## src/rtl/io_address_sequencer.sv

```systemverilog
// io_address_sequencer: emits raw I/O port addresses for a burst of consecutive port indices.
// Defining IO_ADDRESS_SEQUENCER_RANGE_CHECK_EN rejects starts that fall outside the block.
module io_address_sequencer #(
   parameter int unsigned ADDR_COUNT = 1,
   parameter int unsigned ADDR_BASE  = 0,
   parameter int unsigned ADDR_WIDTH = 1
) (
   input  logic                  clock,
   input  logic                  reset,
   input  logic                  start,
   input  logic [ADDR_WIDTH-1:0] start_index,
   input  logic [ADDR_WIDTH:0]   length,
   output logic                  busy,
   output logic                  addr_valid,
   input  logic                  addr_ready,
   output logic [ADDR_WIDTH-1:0] raw_address,
   output logic [ADDR_WIDTH-1:0] index,
   output logic                  last,
   output logic                  done,
   output logic                  error
);

   localparam int unsigned AW = ADDR_WIDTH;
   localparam int unsigned CW = ADDR_WIDTH + 1;
   localparam logic [AW-1:0] BaseRaw   = AW'(ADDR_BASE);
   localparam logic [CW-1:0] Count     = CW'(ADDR_COUNT);
   localparam logic [AW-1:0] IndexLast = AW'(ADDR_COUNT - 1);

   typedef enum logic [0:0] {StIdle, StRun} state_e;

   state_e        state_q, state_d;
   logic [AW-1:0] index_q, index_d;
   logic [AW-1:0] raw_q, raw_d;
   logic [CW-1:0] remaining_q, remaining_d;
   logic          last_q, last_d;
   logic          done_q, done_d;
   logic          reject;
   logic [AW-1:0] load_index;

`ifdef IO_ADDRESS_SEQUENCER_RANGE_CHECK_EN
   logic [AW+1:0] end_sum;
   logic          error_q;

   assign end_sum    = {2'b00, start_index} + {1'b0, length};
   assign reject     = ({1'b0, start_index} >= Count) || (end_sum > {1'b0, Count});
   assign load_index = start_index;

   always_ff @(posedge clock or posedge reset) begin
      if (reset) begin
         error_q <= 1'b0;
      end else begin
         error_q <= (state_q == StIdle) && start && reject;
      end
   end
`else
   assign reject     = 1'b0;
   // Out-of-block start indices fold back into the block.
   assign load_index = AW'({1'b0, start_index} % Count);
`endif

   always_ff @(posedge clock or posedge reset) begin
      if (reset) begin
         state_q     <= StIdle;
         index_q     <= '0;
         raw_q       <= BaseRaw;
         remaining_q <= '0;
         last_q      <= 1'b0;
         done_q      <= 1'b0;
      end else begin
         state_q     <= state_d;
         index_q     <= index_d;
         raw_q       <= raw_d;
         remaining_q <= remaining_d;
         last_q      <= last_d;
         done_q      <= done_d;
      end
   end

   always_comb begin
      state_d     = state_q;
      index_d     = index_q;
      raw_d       = raw_q;
      remaining_d = remaining_q;
      last_d      = last_q;
      done_d      = 1'b0;
      unique case (state_q)
         StIdle: begin
            if (start && !reject) begin
               if (length == '0) begin
                  done_d = 1'b1;
               end else begin
                  state_d     = StRun;
                  index_d     = load_index;
                  raw_d       = AW'({1'b0, BaseRaw} + {1'b0, load_index});
                  remaining_d = length;
                  last_d      = (length == CW'(1));
               end
            end
         end
         StRun: begin
            if (addr_ready) begin
               remaining_d = remaining_q - CW'(1);
               last_d      = (remaining_q == CW'(2));
               // An index wrap restarts the raw address at the block base.
               if (index_q == IndexLast) begin
                  index_d = '0;
                  raw_d   = BaseRaw;
               end else begin
                  index_d = index_q + AW'(1);
                  raw_d   = AW'({1'b0, raw_q} + CW'(1));
               end
               if (last_q) begin
                  state_d = StIdle;
                  last_d  = 1'b0;
                  done_d  = 1'b1;
               end
            end
         end
         default: state_d = StIdle;
      endcase
   end

   always_comb begin
      busy        = (state_q == StRun);
      addr_valid  = (state_q == StRun);
      raw_address = raw_q;
      index       = index_q;
      last        = last_q;
      done        = done_q;
`ifdef IO_ADDRESS_SEQUENCER_RANGE_CHECK_EN
      error       = error_q;
`else
      error       = 1'b0;
`endif
   end

endmodule
```

## config.mk

```make
export PLATFORM = ihp-sg13g2
export DESIGN_NAME = io_address_sequencer
export DESIGN_NICKNAME = d
export VERILOG_FILES = /design/src/rtl/io_address_sequencer.sv
export SDC_FILE = /design/constraint.sdc
export NUM_CORES = 1
export LEC_CHECK = 0
export ABC_AREA = 1
export ABC_CLOCK_PERIOD_IN_PS = 800
export BUFFER_PORTS_ARGS = -buffer_cell sg13g2_buf_2
export CORE_AREA = 22 22 85 88
export DETAILED_ROUTE_END_ITERATION = 16
export DIE_AREA = 0 0 107 110
export GPL_ROUTABILITY_DRIVEN = 0
export PLACE_DENSITY = 0.31
export SYNTH_ARGS = -nofsm -noshare
export SYNTH_HDL_FRONTEND = slang
export SYNTH_SLANG_ARGS = --single-unit
```

## constraint.sdc

```tcl
create_clock -name clock -period 0.8 [get_ports clock]
set_input_delay 0.16 -clock clock [delete_from_list [all_inputs] [get_ports clock]]
set_output_delay 0.16 -clock clock [all_outputs]
set_load 0.01 [all_outputs]
```

# After elaboration in Yosys (flattened, before gate mapping)
# Cells that the tools add are included.
# word_totals
ff_bits,7
# classes
add_sub_neg,3
n_eq_ne,5
mux,27
n_bitwise,1
n_reduce_logical,2
# ops
cell,n
two-way mux 1 bit,18
case mux 1 bit (2 select lines),5
two-way mux 2 bit,3
"!= test 2 bit, second input constant",3
case mux 2 bit (2 select lines),1
AND reduction 3 bit,1
"adder 1 bit, second input constant",2
"equality test 2 x 1 -> 1 bit, second input constant",1
"equality test 2 bit, second input constant",1
zero test 2 bit,1
"subtractor 2 x 1 -> 2 bit, second input constant",1
inverter 1 bit,1

# Longest topological paths before layout
# Gate-level depths: netlist of run 1.
# logic_depth
ltp_word,4
depth_mapped,6
mapped_depth_nobuf,6

# Worst setup path after synthesis of run 1
# No wires, ideal clock.
# synth_path
kind,register to register
from,register state_q (netlist: addr_valid)
to,register last_q (netlist: last)
setup_ps,118
arrival_ps,587
required_ps,682
path_slack_ps,95
path_stages_with_launch,7
synth_period_minus_slack_ps,705
cell_sequence,dfrbpq_1 > inv_8 > nand2_2 > or2_2 > nand2_2 > nand2_1 > nand2_1
# synth_via
elab_chain_cells,3
elab_cells_between_ends,6
# synth_lines
element,line,text
start: declaration,31,"state_e state_q, state_d;"
start signal: assignment,63,state_q <= StIdle;
start signal: assignment,70,state_q <= state_d;
inverter 1 bit,n/a,
!= test 2 bit (no line),n/a,
AND reduction 3 bit (no line),n/a,
end signal: assignment,74,last_q <= last_d;
end: declaration,35,"logic last_q, last_d;"
# Several ways; a longest one is shown, not always the timed one.
# A chain may end at the register's enable or synchronous reset.

# Worst setup path after layout of run 1
# layout_path
from,register state_q (netlist: addr_valid)
to,register remaining_q[0]
# layout_via
elab_chain_cells,3
elab_cells_between_ends,6
# layout_lines
element,line,text
inverter 1 bit,n/a,
!= test 2 bit (no line),n/a,
AND reduction 3 bit (no line),n/a,
end signal: assignment,73,remaining_q <= remaining_d;
end: declaration,34,"logic [CW-1:0] remaining_q, remaining_d;"
# Several ways; a longest one is shown, not always the timed one.

==> impl_metrics.ini, run 1 <==
[status]
outcome = finished, final reports clean

[worst_hold_path]
worstHoldStart = start
min_path_cells = 3
hp-class = in2reg

[worst_setup_path]
cp.arrival_ns = 0.74
critical_path.max_fanout = 7
start_kind = flip-flop
critPathLaunch = addr_valid
critical_path_class = reg2reg
critPathRequiredTime_ns = 0.82
endpoint_kind = flip-flop
worstPathCellList = inv_8, nand2_2, or2_2, nand2_2, nand2_1, nand2_1
reg2reg_depth = 6
reg2reg_from = addr_valid
cp_slowest_cell = dfrbpq_2
max_stage_delay_ns = 0.23

[power_and_ir_drop]
power_mw = 1.09
power.switching_uw = 335
leakagePower_nw = 211
switching_share = 0.307
power.internal_uw = 755
p_comb_frac = 0.334
cellPowerDensity_nw_per_um2 = 1680
seq_power_share = 0.541
vdd_drop_max_v = 0.00340
p_clk_frac = 0.126

[run]
max_cap_viol_count = 0

[drt]
avgRoutedWirePerCell_um = 21.2
wl_metal2_um = 487
drt-initial-drc-count = 10
dr_wl_metal3_um = 594
vias = 242
dr.pass1.iters = 3
drc = 0
drt.antenna.violating_nets = 0
wl_metal4_um = 0
viasPerCell = 4.75
wirelength_mm = 1.08

[die]
tap_cells = 0
die_y_um = 110
die_w_um = 107
ios = 14
dieArea_um2 = 11800
coreArea_um2 = 4040
initial_utilization = 0.135
rows = 17

[yosys]
ys_warn_count = 1
yosysSeqAreaShare = 0.449
ys_types = 16
synth_cells = 40
ys_ff_latch = 5
synth.avg_cell_area_um2 = 13.7
synth.area.top_cells = dfrbpq_1 (45%), nand2_1 (17%), buf_1 (5.3%), nand3_1 (5.0%), nand2_2 (4.0%)
synth_ff_type = dfrbpq_1
yosysTopAreaCell = dfrbpq_1
synth_area_um2 = 546
synth_common_cells = nand2_1 (13), dfrbpq_1 (5), buf_1 (4)
yosysMostFrequentCell = nand2_1
yosysTopAreaCellShare = 0.449

[global_route]
grt_remaining_overflow = 0
grt_pass1_wl_mm = 1.63
grt_start_max_net_pins = 8
antenna_found_initial = 0
grt_pass1_vias = 276
grt_usage = 0.0137

[clock_network]
cts_buffer_depth = 2
tritoncts = built
post-cts-setup-buffers = 0
cts_max_level = 1
clock_latency_ns = 0.14
path_clk_slew_ns = 0.04
cts_inserted_buffers = 3
cts_sinks = 5
cts_root_buffer = buf_2

[cells_and_area]
fin_cells = 51
nNetsFinal = 59
fin_area_um2 = 648
drive_gt1_frac = 0.353
area_delta_synth_final_pct = 18.6
final_util = 0.160
diodes = 0
fill_cells = 312

[timing]
finalCriticalPeriod_ns = 0.722
worstMarginPinSlew_ns = 0.135
fin_hold_ws_ns = 0.222
skew_ns = 0.00196
setup_viol = 0
setup-tns-final_ns = 0
drv_fanout = 0
fmax_mhz = 1380
setup_ws_ns = 0.0777
fin_crit_sh = 0.903
relSlewSlack = 0.946
hold_viol = 0
slew_violations = 0
grt_setup_unrepaired = false

[placed_design]
hpwl_um = 924
placed_cells = 47
place_ws_ns = 0.0312
port_buffers = 9
postPlaceCellArea_um2 = 613
## critical path, delay by kind of cell, from the launching register on
kind | cells | cell delay [ns]
AND/OR/NAND/NOR | 5 | 0.34
flip-flops | 1 | 0.23
buffers and inverters | 1 | 0.04
## area by class of cell
class                           instances  area [um2]  share of cell area
Sequential cell                         5         247               0.381
Multi-Input combinational cell         28         241               0.373
Timing Repair Buffer                    9        81.6               0.126
Clock buffer                            3        27.2              0.0420
Inverter                                2        23.6              0.0364
Tie cell                                3        21.8              0.0336
Clock inverter                          1        5.44             0.00840
## placed cells by master (no fill, tap or decap), drive strengths merged
cell type  Yosys  layout
nand2b         1       1
nand2         15      15
tielo          1       3
nor2           2       2
inv            2       3
dfrbpq         5       5
nor2b          1       1
buf            4      12
nand3          3       3
a21oi          2       2
xnor2          1       1
or2            1       1
o21ai          2       2
## timing repair
item	CTS	global route
endpoints found under the setup margin	0	3
resized for setup	0	1
hold buffers	0	0
## state kept, by name (all words and copies together), names as in the netlist
name	cells
addr_valid	1
last	1
done	1
remaining_q	2
## cell families (layout without fill, tap and decap cells)
group	count (synthesis)	in the layout	share of synthesized area
compound gates	4	4	0.0664
buf+inv	6	15	0.0963
flops	5	5	0.449
simple gates	23	23	0.349
other cells	1	3	0.0133
xor+xnor	1	1	0.0266
## power by group through the flow
stage                     combinational [mW]  sequential (mW)  clock, mW
after floorplan                        0.245            0.584          0
after global placement                 0.377            0.598          0
after detailed placement               0.372            0.591          0
after CTS                              0.374            0.588      0.142
after global routing                   0.411            0.599      0.157
final                                  0.364            0.589      0.137
## path summary, 6_finish.rpt
kind | end | slack [ns]
max in group asynchronous | addr_valid | 0.46
min in group asynchronous | last | 0.32
setup / recovery | remaining_q[0] | 0.08
setup reg to reg | remaining_q[0] | 0.08
hold reg to reg | remaining_q[1] | 0.33
hold / removal | done | 0.22
## layer usage
| layer | share of wire | track usage |
|---|---|---|
| Metal2 | 0.45 | 0.0257 |
| Metal3 | 0.55 | 0.0287 |
| Metal4 | 0 | 0 |
| Metal5 | 0 | 0 |
(Power assumes the default switching activity.)
==> run 2: changes to the inputs <==
- PLACE_DENSITY: 0.31 -> 0.42
==> impl_metrics.ini, run 2 (synthesis gave the netlist of run 1 again) <==
[die]
rows = 17
die_w_um = 107
dieArea_um2 = 11800
ios = 14
die_y_um = 110
tap_cells = 0
initial_utilization = 0.135
coreArea_um2 = 4040

[clock_network]
clock_latency_ns = 0.14
cts_buffer_depth = 2
cts_inserted_buffers = 3
path_clk_slew_ns = 0.04
cts_sinks = 5
tritoncts = built
cts_max_level = 1
cts_root_buffer = buf_2

[cells_and_area]
drive_gt1_frac = 0.346
largest_register_ffs = 2
final_common_cell = nand2_1
diodes = 0
area_delta_synth_final_pct = 19.9
mostFrequentLayoutCells = nand2_1 (13), buf_2 (12), dfrbpq_1 (4)
largest-register = remaining_q
nNetsFinal = 60
fin_area_um2 = 655

[timing]
finalCriticalPeriod_ns = 0.725
setup_viol = 0
drv_fanout = 0
setup-tns-final_ns = 0
hold_viol = 0
worstMarginPinSlew_ns = 0.128
fmax_mhz = 1380
fin_crit_sh = 0.907
slew_violations = 0
grt_setup_unrepaired = false
skew_ns = 0.00311
relSlewSlack = 0.949

[worst_setup_path]
endpoint_kind = primary output
reg2reg_depth = 6
start_kind = flip-flop
critical_path_class = reg2out
critical_path.max_fanout = 4
max_stage_delay_ns = 0.24
cp.arrival_ns = 0.57
critPathRequiredTime_ns = 0.64
worstPathCellList = buf_1, buf_2
cp_slowest_cell = dfrbpq_2

[power_and_ir_drop]
vdd_drop_max_v = 0.00215
cellPowerDensity_nw_per_um2 = 1670
leakagePower_nw = 210

[global_route]
grt_usage = 0.0148
grt_start_max_net_pins = 8
grt_remaining_overflow = 0
grt_pass1_vias = 280
antenna_found_initial = 0
grt_pass1_wl_mm = 1.71

[placed_design]
postPlaceCellArea_um2 = 621
port_buffers = 9

[drt]
drt-initial-drc-count = 34
wirelength_mm = 1.06
dr.pass1.iters = 2
drc = 0
vias = 243
viasPerCell = 4.67
drt.antenna.violating_nets = 0
avgRoutedWirePerCell_um = 20.4

[status]
outcome = finished, final reports clean

[worst_hold_path]
hp-class = in2reg
min_path_cells = 3

[run]
max_cap_viol_count = 0
[run 2: timing repair]
| action | 4_1_cts | 5_1_grt |
|---|---|---|
| setup endpoints to repair | 2 | 0 |
| hold buffers | 0 | 0 |
| setup buffers | 0 | 0 |
| resized for setup | 1 | 0 |
[run 2: per-layer routing]
| layer | up-vias | track usage | wire length, um |
|---|---|---|---|
| Metal1 | 145 | - | - |
| Metal2 | 98 | 0.0335 | 514 |
| Metal4 | 0 | 0 | 0 |
| Metal5 | - | 0 | 0 |
| Metal3 | 0 | 0.0264 | 548 |
[run 2: through the flow]
step	std cells	hold slack [ns]	power (mW)	utilization	setup slack [ns]
floorplan	42	0.266	0.829	-	0.0953
global placement	48	0.324	0.969	0.154	0.0530
detailed placement	48	0.327	0.964	0.154	0.0521
CTS	52	0.206	1.11	0.162	0.0603
global route	52	0.210	1.19	0.162	0.0151
finish	52	0.207	1.09	0.162	0.0746
[run 2: critical path, delay by kind of cell, from the launching register on]
family,cells,cell delay [ns]
buffers and inverters,2,0.19
DFF,1,0.24
[run 2: layout make-up]
| type | instances | area (um2) |
|---|---|---|
| Inverter | 2 | 23.6 |
| Tie cell | 3 | 21.8 |
| Sequential cell | 5 | 247 |
| Multi-Input combinational cell | 28 | 241 |
| Clock buffer | 3 | 27.2 |
| Fill cell | 316 | 3390 |
| Timing Repair Buffer | 10 | 88.9 |
| Clock inverter | 1 | 5.44 |
[run 2: worst paths after layout]
path | slack [ns] | startpoint | endpoint
hold reg to reg | 0.33 | remaining_q[1] | remaining_q[1]
min in group asynchronous | 0.31 | reset | addr_valid
hold / removal | 0.21 | start | done
setup reg to reg | 0.08 | addr_valid | remaining_q[1]
max in group asynchronous | 0.47 | reset | remaining_q[0]
setup / recovery | 0.07 | addr_valid | addr_valid
[run 2: power by group]
| part | total, mW | internal (mW) | switching (mW) |
|---|---|---|---|
| sequential | 0.587 | 0.506 | 0.0803 |
| combinational | 0.367 | 0.178 | 0.189 |
| clock | 0.139 | 0.0772 | 0.0614 |
| total | 1.09 | 0.762 | 0.331 |
==> run 3: changes to the inputs <==
- PLACE_DENSITY: 0.42 -> not set
==> impl_metrics.ini, run 3 (synthesis gave the netlist of run 1 again) <==
[status]
outcome = finished, final reports clean

[die]
coreArea_um2 = 4040
ios = 14
rows = 17
initial_utilization = 0.135
die_w_um = 107
dieArea_um2 = 11800
tap_cells = 0
die_y_um = 110

[drt]
wl_metal2_um = 513
drt-initial-drc-count = 10
dr_wl_metal3_um = 540
drc = 0
dr.pass1.iters = 2
wl_metal4_um = 0
avgRoutedWirePerCell_um = 20.6
vias = 252
wirelength_mm = 1.05
drt.antenna.violating_nets = 0
viasPerCell = 4.94

[timing]
finalCriticalPeriod_ns = 0.725
skew_ns = 0.00201
fmax_mhz = 1380
relSlewSlack = 0.947
grt_setup_unrepaired = false
drv_fanout = 0
worstMarginPinSlew_ns = 0.132
fin_crit_sh = 0.907
hold_viol = 0
setup-tns-final_ns = 0
setup_ws_ns = 0.0747
setup_viol = 0
slew_violations = 0

[clock_network]
clock_latency_ns = 0.14
path_clk_slew_ns = 0.04
cts_inserted_buffers = 3
cts_root_buffer = buf_2
cts_sinks = 5
cts_max_level = 1
tritoncts = built
post-cts-setup-buffers = 0
cts_buffer_depth = 2

[worst_hold_path]
hp-class = in2reg

[cells_and_area]
mostFrequentLayoutCells = nand2_1 (13), buf_2 (12), dfrbpq_1 (4)
largest-register = remaining_q
largest_register_ffs = 2
area_delta_synth_final_pct = 18.6
drive_gt1_frac = 0.353
fill_cells = 309
nNetsFinal = 59
diodes = 0
final_common_cell = nand2_1

[worst_setup_path]
start_kind = flip-flop
critPathRequiredTime_ns = 0.83
worstPathCellList = inv_8, nand2_2, or2_2, nand2_2, nand2_1, nand2_1
path_buf_inv = 1
critical_path.max_fanout = 7
cp_slowest_cell = dfrbpq_2
cp.arrival_ns = 0.75
max_stage_delay_ns = 0.23
critical_path_class = reg2reg
endpoint_kind = flip-flop
cp_top_family = simple AND/OR/NAND/NOR gates
rrSetupSlack_ns = 0.07

[power_and_ir_drop]
vdd_drop_max_v = 0.00233
power_mw = 1.09
leakagePower_nw = 212
cellPowerDensity_nw_per_um2 = 1680

[placed_design]
port_buffers = 9
hpwl_um = 876
place_ws_ns = 0.0478

[global_route]
grt_remaining_overflow = 0
antenna_found_initial = 0
grt_pass1_vias = 279
grt_pass1_wl_mm = 1.73
grt_usage = 0.0143
grt_start_max_net_pins = 8

[run]
max_cap_viol_count = 0
==> run 3: cell count changes in the layout (fill, tap and decap cells not counted), sizes merged <==
cell / change
buf: -1
==> run 3: worst paths after layout <==
path	startpoint	to	depth (start not counted)
worst max-delay path	addr_valid	last	6
worst min-delay path	start	done	3
worst max register to register	addr_valid	last	6
worst min register to register	remaining_q[1]	remaining_q[1]	2
max in group asynchronous	reset	done	2
min in group asynchronous	reset	remaining_q[1]	2
==> run 3: layer usage <==
metal   vias up  global-route usage  part of all wire
Metal5        -                   0                 0
Metal4        0                   0                 0
Metal3        0              0.0268              0.51
Metal2      109              0.0306              0.49
Metal1      143                   -                 -
==> run 3: worst reg2reg max path, delay by kind of cell (launching register included) <==
kind / cells / stage delay [ns]
buf+inv: 1 / 0.04
flops: 1 / 0.23
simple gates: 5 / 0.34
==> run 3: what timing repair did <==
| item | 4_1_cts | 5_1_grt |
|---|---|---|
| resized for setup | 0 | 1 |
| hold buffers | 0 | 0 |
| setup endpoints to repair | 0 | 3 |
==> run 3: through the flow <==
step	instance area [um2]	hold slack [ns]	utilization	std cells
finish	648	0.216	0.160	51
global route	648	0.234	0.160	51
CTS	646	0.218	0.160	51
detailed placement	613	0.328	0.152	47
global placement	613	0.320	0.152	47
floorplan	561	0.266	-	42
==> run 3: area by class of cell <==
class / instances / area (um2) / share of cell area
clock buffers: 3 / 27.2 / 0.0420
clock inverters: 1 / 5.44 / 0.00840
inverters: 2 / 23.6 / 0.0364
multi-input cells: 28 / 241 / 0.373
flip-flops and latches: 5 / 247 / 0.381
tie cells: 3 / 21.8 / 0.0336
repair buffers: 9 / 81.6 / 0.126
==> run 3: where the power goes <==
group          internal (mW)  total (mW)  switching [mW]
clock                 0.0772       0.140          0.0628
combinational          0.171       0.364           0.193
sequential             0.506       0.587          0.0808
